### config.mk
export PLATFORM = asap7
export DESIGN_NAME = mp_pwr_chg_ctrl_usb4
export DESIGN_NICKNAME = d
export VERILOG_FILES = /design/src/rtl/mp_pwr_chg_pkg.sv /design/src/rtl/mp_pwr_chg_cnt.sv /design/src/rtl/mp_pwr_chg_ctrl_usb4.sv
export SDC_FILE = /design/constraint.sdc
export NUM_CORES = 1
export LEC_CHECK = 0
export BUFFER_PORTS_ARGS = -buffer_cell BUFx2_ASAP7_75t_R
export CAP_MARGIN = 20
export CORE_UTILIZATION = 39
export CORNER = BC
export CTS_BUF_LIST = BUFx4_ASAP7_75t_R
export DETAILED_ROUTE_END_ITERATION = 8
export SLEW_MARGIN = 25
export SYNTH_ARGS = -nofsm -noshare
export SYNTH_HDL_FRONTEND = slang
export SYNTH_SLANG_ARGS = --single-unit
export TNS_END_PERCENT = 50
### constraint.sdc
# times in ps, capacitances in fF
create_clock -name psm_clk -period 189 [get_ports psm_clk]
set_input_delay 18.9 -clock psm_clk [delete_from_list [all_inputs] [get_ports psm_clk]]
set_output_delay 18.9 -clock psm_clk [all_outputs]
set_load 5 [all_outputs]
### src/rtl/mp_pwr_chg_pkg.sv
// Shared encodings and defaults for the per-lane power-state change sequencer.
package mp_pwr_chg_pkg;

  localparam int CNT_W       = 12;
  localparam int ACK_TMO_DEF = 2000;
  localparam int MIN_GAP_DEF = 8;

  localparam logic [1:0] P0 = 2'b00;
  localparam logic [1:0] P1 = 2'b01;
  localparam logic [1:0] P2 = 2'b10;
  localparam logic [1:0] P3 = 2'b11;

  typedef enum logic [2:0] {
    ST_STARTUP   = 3'd0,
    ST_IDLE      = 3'd1,
    ST_WAIT_ACK1 = 3'd2,
    ST_WAIT_ACK0 = 3'd3,
    ST_GAP       = 3'd4
  } state_t;

endpackage

### src/rtl/mp_pwr_chg_cnt.sv
// Loadable saturating down-counter; tc is high for the one cycle the count sits at 1.
module mp_pwr_chg_cnt
  import mp_pwr_chg_pkg::*;
(
  input  logic             psm_clk,
  input  logic             psm_rst_n,
  input  logic             load,
  input  logic [CNT_W-1:0] load_val,
  output logic             tc
);

  logic [CNT_W-1:0] cnt;

  // NOTE: sequential state is written with non-blocking assignments so every
  // flop samples pre-edge values regardless of block ordering.
  always_ff @(posedge psm_clk or negedge psm_rst_n) begin
    if (!psm_rst_n) begin
      cnt <= '0;
    end else if (load) begin
      cnt <= load_val;
    end else if (cnt != '0) begin
      cnt <= cnt - CNT_W'(1);
    end
  end

  assign tc = (cnt == CNT_W'(1));

endmodule

### src/rtl/mp_pwr_chg_ctrl_usb4.sv
// Per-lane PowerDown change sequencer running a four-phase req/ack with analog.
// Optional ack timeout is enabled by defining MP_PWR_CHG_ACK_TMO_EN.
module mp_pwr_chg_ctrl_usb4
  import mp_pwr_chg_pkg::*;
#(
  parameter int         ACK_TMO = ACK_TMO_DEF,
  parameter int         MIN_GAP = MIN_GAP_DEF,
  parameter logic [1:0] PD_RST  = P2
) (
  input  logic       psm_clk,
  input  logic       psm_rst_n,
  input  logic [1:0] pipe_powerdown,
  input  logic       lane_startup_done,
  input  logic       ana_pd_ack,
  output logic [1:0] ana_pd_req,
  output logic       ana_pd_req_vld,
  output logic [1:0] cur_pd,
  output logic       pwr_chg_busy,
  output logic       pwr_chg_done,
  output logic       ack_tmo_err
);

  localparam logic [CNT_W-1:0] GAP_LD = CNT_W'(MIN_GAP);

  state_t state;
  logic   gap_load;
  logic   gap_tc;
  logic   tmo_hit;

`ifdef MP_PWR_CHG_ACK_TMO_EN
  localparam logic [CNT_W-1:0] TMO_LD = CNT_W'(ACK_TMO);
  logic tmo_load;
  logic tmo_tc;

  // Restart the ack timer whenever a WAIT state is entered.
  assign tmo_load = ((state == ST_IDLE) && (pipe_powerdown != cur_pd)) ||
                    ((state == ST_WAIT_ACK1) && ana_pd_ack);

  mp_pwr_chg_cnt u_tmo_cnt (
    .psm_clk   (psm_clk),
    .psm_rst_n (psm_rst_n),
    .load      (tmo_load),
    .load_val  (TMO_LD),
    .tc        (tmo_tc)
  );

  assign tmo_hit = tmo_tc;
`else
  assign tmo_hit = 1'b0;
`endif

  // Gap timer starts on every pwr_chg_done edge (startup assert or completion).
  assign gap_load = ((state == ST_STARTUP) && lane_startup_done) ||
                    ((state == ST_WAIT_ACK1) && !ana_pd_ack && tmo_hit) ||
                    ((state == ST_WAIT_ACK0) && (!ana_pd_ack || tmo_hit));

  mp_pwr_chg_cnt u_gap_cnt (
    .psm_clk   (psm_clk),
    .psm_rst_n (psm_rst_n),
    .load      (gap_load),
    .load_val  (GAP_LD),
    .tc        (gap_tc)
  );

  // NOTE: the asynchronous reset clears the request valid immediately, so the
  // analog side never sees a stale request while the lane is held in reset.
  always_ff @(posedge psm_clk or negedge psm_rst_n) begin
    if (!psm_rst_n) begin
      state          <= ST_STARTUP;
      ana_pd_req     <= PD_RST;
      ana_pd_req_vld <= 1'b0;
      cur_pd         <= PD_RST;
      pwr_chg_busy   <= 1'b0;
      pwr_chg_done   <= 1'b0;
      ack_tmo_err    <= 1'b0;
    end else begin
      case (state)
        ST_STARTUP: begin
          cur_pd     <= pipe_powerdown;
          ana_pd_req <= pipe_powerdown;
          if (lane_startup_done) begin
            pwr_chg_done <= 1'b1;
            state        <= ST_GAP;
          end
        end
        ST_IDLE: begin
          if (pipe_powerdown != cur_pd) begin
            ana_pd_req     <= pipe_powerdown;
            ana_pd_req_vld <= 1'b1;
            pwr_chg_busy   <= 1'b1;
            state          <= ST_WAIT_ACK1;
          end
        end
        ST_WAIT_ACK1: begin
          if (ana_pd_ack) begin
            ana_pd_req_vld <= 1'b0;
            state          <= ST_WAIT_ACK0;
          end else if (tmo_hit) begin
            ack_tmo_err    <= 1'b1;
            ana_pd_req_vld <= 1'b0;
            cur_pd         <= ana_pd_req;
            pwr_chg_done   <= ~pwr_chg_done;
            state          <= ST_GAP;
          end
        end
        ST_WAIT_ACK0: begin
          if (!ana_pd_ack || tmo_hit) begin
            // A genuine ack release wins over a coincident timeout.
            if (ana_pd_ack) begin
              ack_tmo_err <= 1'b1;
            end
            ana_pd_req_vld <= 1'b0;
            cur_pd         <= ana_pd_req;
            pwr_chg_done   <= ~pwr_chg_done;
            state          <= ST_GAP;
          end
        end
        ST_GAP: begin
          if (gap_tc) begin
            pwr_chg_busy <= 1'b0;
            state        <= ST_IDLE;
          end
        end
        default: begin
          state <= ST_STARTUP;
        end
      endcase
    end
  end

endmodule

==> results of run 1 <==
flip-flops by register name, summed over array words and instances (netlist names):
register,flops
u_gap_cnt.cnt,12
pwr_chg_busy,1
cur_pd,2
pwr_chg_done,1
ana_pd_req,2
state,3
ana_pd_req_vld,1
what timing repair did:
item,CTS,global route
hold endpoints to repair,26,0
setup endpoints to repair,0,0
hold buffers,5,0
setup buffers,0,0
kinds of logic after synthesis:
group | after synthesis | share of synthesized area, %
other cells | 2 | 0.486
flops | 22 | 46.4
compound gates | 31 | 21.2
simple gates | 42 | 24.6
xor+xnor | 3 | 2.67
buf+inv | 17 | 4.70
area by class of cell:
cell class / instances / area share, %
multi-input combinational: 76 / 39.3
sequential: 22 / 37.6
timing repair buffer: 23 / 7.94
tap: 48 / 6.30
tie: 23 / 4.53
inverter: 14 / 2.76
clock buffer: 3 / 1.38
clock inverter: 1 / 0.263
worst paths after layout:
kind                                                 end  cells past startpoint                           from  slack (ps)
min                                cur_pd[0]$_DFFE_PN0P_                      4              pipe_powerdown[0]           8
min reg2reg                u_gap_cnt.cnt[11]$_DFFE_PN0P_                      1  u_gap_cnt.cnt[11]$_DFFE_PN0P_          38
max reg2reg                 u_gap_cnt.cnt[4]$_DFFE_PN0P_                      4   u_gap_cnt.cnt[4]$_DFFE_PN0P_          18
max in group asynchronous   u_gap_cnt.cnt[5]$_DFFE_PN0P_                      4                      psm_rst_n         138
min in group asynchronous   u_gap_cnt.cnt[8]$_DFFE_PN0P_                      3                      psm_rst_n           9
max                         u_gap_cnt.cnt[4]$_DFFE_PN0P_                      4   u_gap_cnt.cnt[4]$_DFFE_PN0P_          18
layer usage:
| layer | up-vias | global-route usage (%) | share of wire, % |
|---|---|---|---|
| M1 | 476 | - | - |
| M6 | 0 | 0 | 0 |
| M2 | 684 | 12.8 | 43 |
| M5 | 0 | 1.80 | 2.9 |
| M4 | 9 | 1.66 | 7.4 |
| M7 | - | 0 | 0 |
| M3 | 61 | 9.52 | 46 |
power by group through the flow:
stage                     combinational [mW]  clock [mW]  sequential [mW]
after floorplan                        0.405           0            0.335
after global placement                 0.485           0            0.328
after detailed placement               0.490           0            0.328
after CTS                              0.493      0.0982            0.324
after global routing                   0.512       0.102            0.328
final                                  0.492      0.0963            0.324
tightest hold or removal path: stages:
cell and delay [ps]:
BUFx2 10, BUFx2 15, AOI22x1 9, OAI22x1 7
cells in the final DEF, fill, tap and decap left out, drive strengths merged, types with 3 or more instances in the layout:
cell type  count
AND3          10
OAI21          3
TIEHI         22
INV           15
AOI21          4
OR3            5
AND4           6
AO21           3
AOI22          3
OAI22          3
OA21           9
OA211          3
DFFASRHQN     22
NOR2           6
BUF           26
NAND2          7
AND2           4
per-stage QoR:
| stage | std cells | utilization (%) | setup slack, ps | area, um2 | total power, mW |
|---|---|---|---|---|---|
| after floorplan | 138 | - | 21.5 | 18.9 | 0.740 |
| after global placement | 201 | 49.1 | 21.9 | 21.5 | 0.813 |
| after detailed placement | 201 | 49.1 | 21.1 | 21.5 | 0.818 |
| after CTS | 210 | 50.8 | 18.8 | 22.2 | 0.915 |
| after global routing | 210 | 50.8 | 13.2 | 22.2 | 0.942 |
| final | 210 | 50.8 | 18.2 | 22.2 | 0.913 |
==> run summary, run 1 <==
# diodes -> 0
Horiz. Die Dim -> 8.79 um
Die height -> 8.79 um
Nature of the critical path startpoint -> register
Share of cells above drive strength 1 -> 32.7%
CTS resizes -> 0
Comb pwr share -> 53.9%
# rows -> 24
Max-cap violation count -> 0
Drt wl/cell -> 1.47 um
Mean post-synth cell area -> 0.154 um2
Hold Worst Slack -> 8.31 ps
Vias/cell -> 5.86
Crit-path leading delay family -> flip-flops
P_leak -> 10.8 nW
Synth cell count leaders -> 22 x DFFASRHQNx1, 14 x INVx1, 9 x AND3x1, 9 x OA21x2, 7 x NAND2x1
Post-DP HPWL -> 236 um
Slew @ Worst Pin -> 69.1 ps
Min Clock Period, post-route -> 171 ps
CP required -> 218 ps
Final Cycle Share -> 90.4%
Router iterations before antenna repair -> 2
Cell area after synthesis -> 18.0 um2
Pwr dens -> 41100 mW/mm2
DIE AREA -> 77.3 um2
Vias in the first global route -> 1136
Routed Antenna Nets -> 0
Crit path buf inv count -> 0
Clock power share -> 10.5%
CTS H-tree lvls -> 1
# DRC -> 0
Max incr delay on CP -> 53 ps
Total Routed Length -> 309 um
Most frequent cell after synthesis -> DFFASRHQNx1
Sequential share of the synthesized area -> 46.4%
Worst skew pair latency -> 40 ps
Syn Inst Count -> 117
CTS Buf Count -> 3
Layout net count -> 169
Worst hold path class -> input port to register
Multi-input logic area -> 8.72 um2
Gr ovfl total -> 0
Reg area -> 8.34 um2
CTS root buf -> BUFx4
Fmax -> 5860 MHz
CP max FO -> 5
Top cell type's share of synthesized area -> 46.4%
Maximum VDD drop -> 5.97 mV
Cell taking the most area after synthesis -> DFFASRHQNx1
Total number of vias -> 1230
Initial Utilization -> 41.1%
Clk buf depth -> 2
Yosys warnings -> 1
Synth area leaders -> DFFASRHQNx1 46%, OA21x2 5.1%, AND3x1 4.4%
Max Slew Vio Count -> 0
I/O pins -> 14
Sw power -> 388 uW
Slew margin rel. -> 78.4%
Largest net degree at the start of global routing -> 22
M3 WL post-DR -> 142 um
GP Congestion -> 0.501
Switching Share -> 42.5%
Worst path cell trace -> AND4x2, AOI211x1, XNOR2x2, AND2x4
Tot GR Track Use -> 5.25%
Post-synthesis async set-or-reset flop share -> 100%
Slowest cell on the critical path -> DFFASRHQNx1
Filler cell count in the final layout -> 244
Sequential share of power -> 35.5%
Wire length on M4 -> 23 um
Buffers on Ports -> 12
Internal -> 525 uW
CTS tree -> built
Primary FF master, synth -> DFFASRHQNx1
Clock net sink count -> 22
Layout Area Growth over Synthesis -> 23.4%
RSZ-0062 raised after global routing -> no
Setup TNS Final -> 0 ps
Synth cell types -> 31
# setup viols final -> 0
M2 wire length -> 134 um
Clock Pin Slew Worst Setup and Hold Paths -> 19 ps
First-pass GRT wire length -> 517 um
CP endpoint kind -> register
Crit path arrival time -> 200 ps
Final hold viol count -> 0
1st-iter DRT viols -> 15
Core ar. -> 43.7 um2
Status -> finished, final reports clean
Worst Setup Path Type -> register to register
Clk_skew -> 2.50 ps
Yosys reg bits -> 22
Note: power is estimated with default switching activity, not from simulation.
==> inputs of run 2 (changes only) <==
- CTS_BUF_LIST: BUFx4_ASAP7_75t_R -> BUFx8_ASAP7_75t_R
- RECOVER_POWER: not set -> 25
==> run 2 against run 1 <==
Effect of this change:
- flip-flop and latch count is the same
- register-to-register slack is essentially flat
- clock power grew 59%
- power grew 6.1%
- via count shrank 1.9%
- largest power group unchanged
- highest routed layer unchanged
==> run summary, run 2 (same netlist as run 1, synthesis figures left out) <==
Layout net count -> 165
Fin cells -> 206
Final Cycle Share -> 90.3%
Drt wl/cell -> 1.49 um
Clk buf depth -> 2
Routed Antenna Nets -> 0
Largest net degree at the start of global routing -> 23
Status -> finished, final reports clean
Die height -> 8.79 um
First-pass GRT wire length -> 511 um
Max incr delay on CP -> 51 ps
Max Slew Vio Count -> 0
Clock net sink count -> 22
Comb pwr share -> 50.6%
Pwr dens -> 43500 mW/mm2
CTS H-tree lvls -> 1
I/O pins -> 14
P_leak -> 11.0 nW
1st-iter DRT viols -> 19
Total Routed Length -> 306 um
Slew @ Worst Pin -> 72.4 ps
Worst skew pair latency -> 35 ps
CTS resizes -> 0
CP endpoint kind -> register
Final Core Density -> 50.9%
# diodes -> 0
Hold Crit Depth -> 3
Worst path cell trace -> AND4x1, AOI211x1, XNOR2x2, AND2x4
Clock Pin Slew Worst Setup and Hold Paths -> 13 ps
Slew margin rel. -> 77.4%
# setup viols final -> 0
Total number of vias -> 1207
Clock power share -> 15.8%
Clk_skew -> 1.93 ps
Min Clock Period, post-route -> 171 ps
Tot GR Track Use -> 5.22%
Horiz. Die Dim -> 8.79 um
R2r worst-path depth -> 4
RSZ-0062 raised after global routing -> no
Maximum VDD drop -> 7.28 mV
Internal -> 580 uW
Final hold viol count -> 0
Sw power -> 388 uW
Worst hold path class -> input port to register
DP Area -> 21.5 um2
Nature of the critical path startpoint -> register
Max reg flops -> 12
CTS tree -> built
Crit path arrival time -> 192 ps
CP required -> 211 ps
Share of cells above drive strength 1 -> 31.0%
Most frequent cells in the layout -> 22 x DFFASRHQNx1, 22 x TIEHIx1, 14 x INVx1
Biggest regs -> u_gap_cnt.cnt: 12 flops, state: 3 flops
Post-DP HPWL -> 236 um
Sequential share of power -> 33.6%
# rows -> 24
Core ar. -> 43.7 um2
Max-cap violation count -> 0
CTS root buf -> BUFx8
# DRC -> 0
Buffers on Ports -> 12
GP Congestion -> 0.501
CP max FO -> 5
Fin area -> 22.2 um2
Vias/cell -> 5.86
CTS Buf Count -> 3
Router iterations before antenna repair -> 2
Fmax -> 5860 MHz
Slowest cell on the critical path -> DFFASRHQNx1
Vias in the first global route -> 1109
Initial Utilization -> 41.1%
Setup TNS Final -> 0 ps
DIE AREA -> 77.3 um2
Reg with most FFs -> u_gap_cnt.cnt
Worst Setup Path Type -> register to register
Switching Share -> 40.1%
Dpl cells -> 201
Layout Area Growth over Synthesis -> 23.7%
Gr ovfl total -> 0
-- run 2: final cells by class --
class / instances / area [um2]
Fill cell: 247 / 21.5
Multi-Input combinational cell: 76 / 8.72
Sequential cell: 22 / 8.34
Timing Repair Buffer: 19 / 1.47
Tap cell: 48 / 1.40
Tie cell: 23 / 1.01
Clock buffer: 4 / 0.700
Inverter: 14 / 0.612
-- run 2: worst max-delay path, delay by kind of cell, from the launching register on --
kind | cells | cell delay [ps]
DFF | 1 | 51
AOI/OAI and AO/OA | 1 | 30
xor gates and xnor gates | 1 | 29
and+or+nand+nor | 2 | 46
-- run 2: final timing paths --
check                                                     end                          start  slack (ps)
min in group asynchronous        u_gap_cnt.cnt[7]$_DFFE_PN0P_                      psm_rst_n           4
max in group asynchronous           ana_pd_req[1]$_DFFE_PN1P_                      psm_rst_n         147
worst min-delay path                    cur_pd[0]$_DFFE_PN0P_              pipe_powerdown[0]           2
worst max-delay path             u_gap_cnt.cnt[4]$_DFFE_PN0P_  u_gap_cnt.cnt[10]$_DFFE_PN0P_          18
worst min register to register  u_gap_cnt.cnt[11]$_DFFE_PN0P_  u_gap_cnt.cnt[11]$_DFFE_PN0P_          38
worst max register to register   u_gap_cnt.cnt[4]$_DFFE_PN0P_  u_gap_cnt.cnt[10]$_DFFE_PN0P_          18
-- run 2: timing repair --
item,in CTS,in global routing
hold buffers,1,0
setup buffers,0,0
endpoints found under the hold margin,20,0
-- run 2: metal layers --
| layer | vias to the layer above | global-route usage, % | wire (um) |
|---|---|---|---|
| M6 | 0 | 0 | 0 |
| M7 | - | 0 | 0 |
| M4 | 11 | 1.66 | 17 |
| M1 | 468 | - | - |
| M5 | 0 | 1.80 | 8 |
| M3 | 46 | 9.32 | 141 |
| M2 | 682 | 12.9 | 138 |
-- run 2: metrics by stage --
| step | power (mW) | hold slack (ps) | setup WS (ps) |
|---|---|---|---|
| 6_report | 0.969 | 2.48 | 18.3 |
| 4_1_cts | 0.971 | 1.78 | 19.3 |
| 3_5_place_dp | 0.818 | 31.5 | 21.1 |
| 3_3_place_gp | 0.813 | 31.4 | 21.9 |
| 2_1_floorplan | 0.740 | -6.89 | 21.5 |
| 5_1_grt | 0.999 | 2.50 | 14.2 |
-- run 2: power by group through the flow --
| stage | Combinational, mW | Sequential (mW) | Clock [mW] |
|---|---|---|---|
| floorplan | 0.405 | 0.335 | 0 |
| global placement | 0.485 | 0.328 | 0 |
| detailed placement | 0.490 | 0.328 | 0 |
| CTS | 0.491 | 0.325 | 0.155 |
| global route | 0.510 | 0.330 | 0.160 |
| finish | 0.491 | 0.325 | 0.153 |
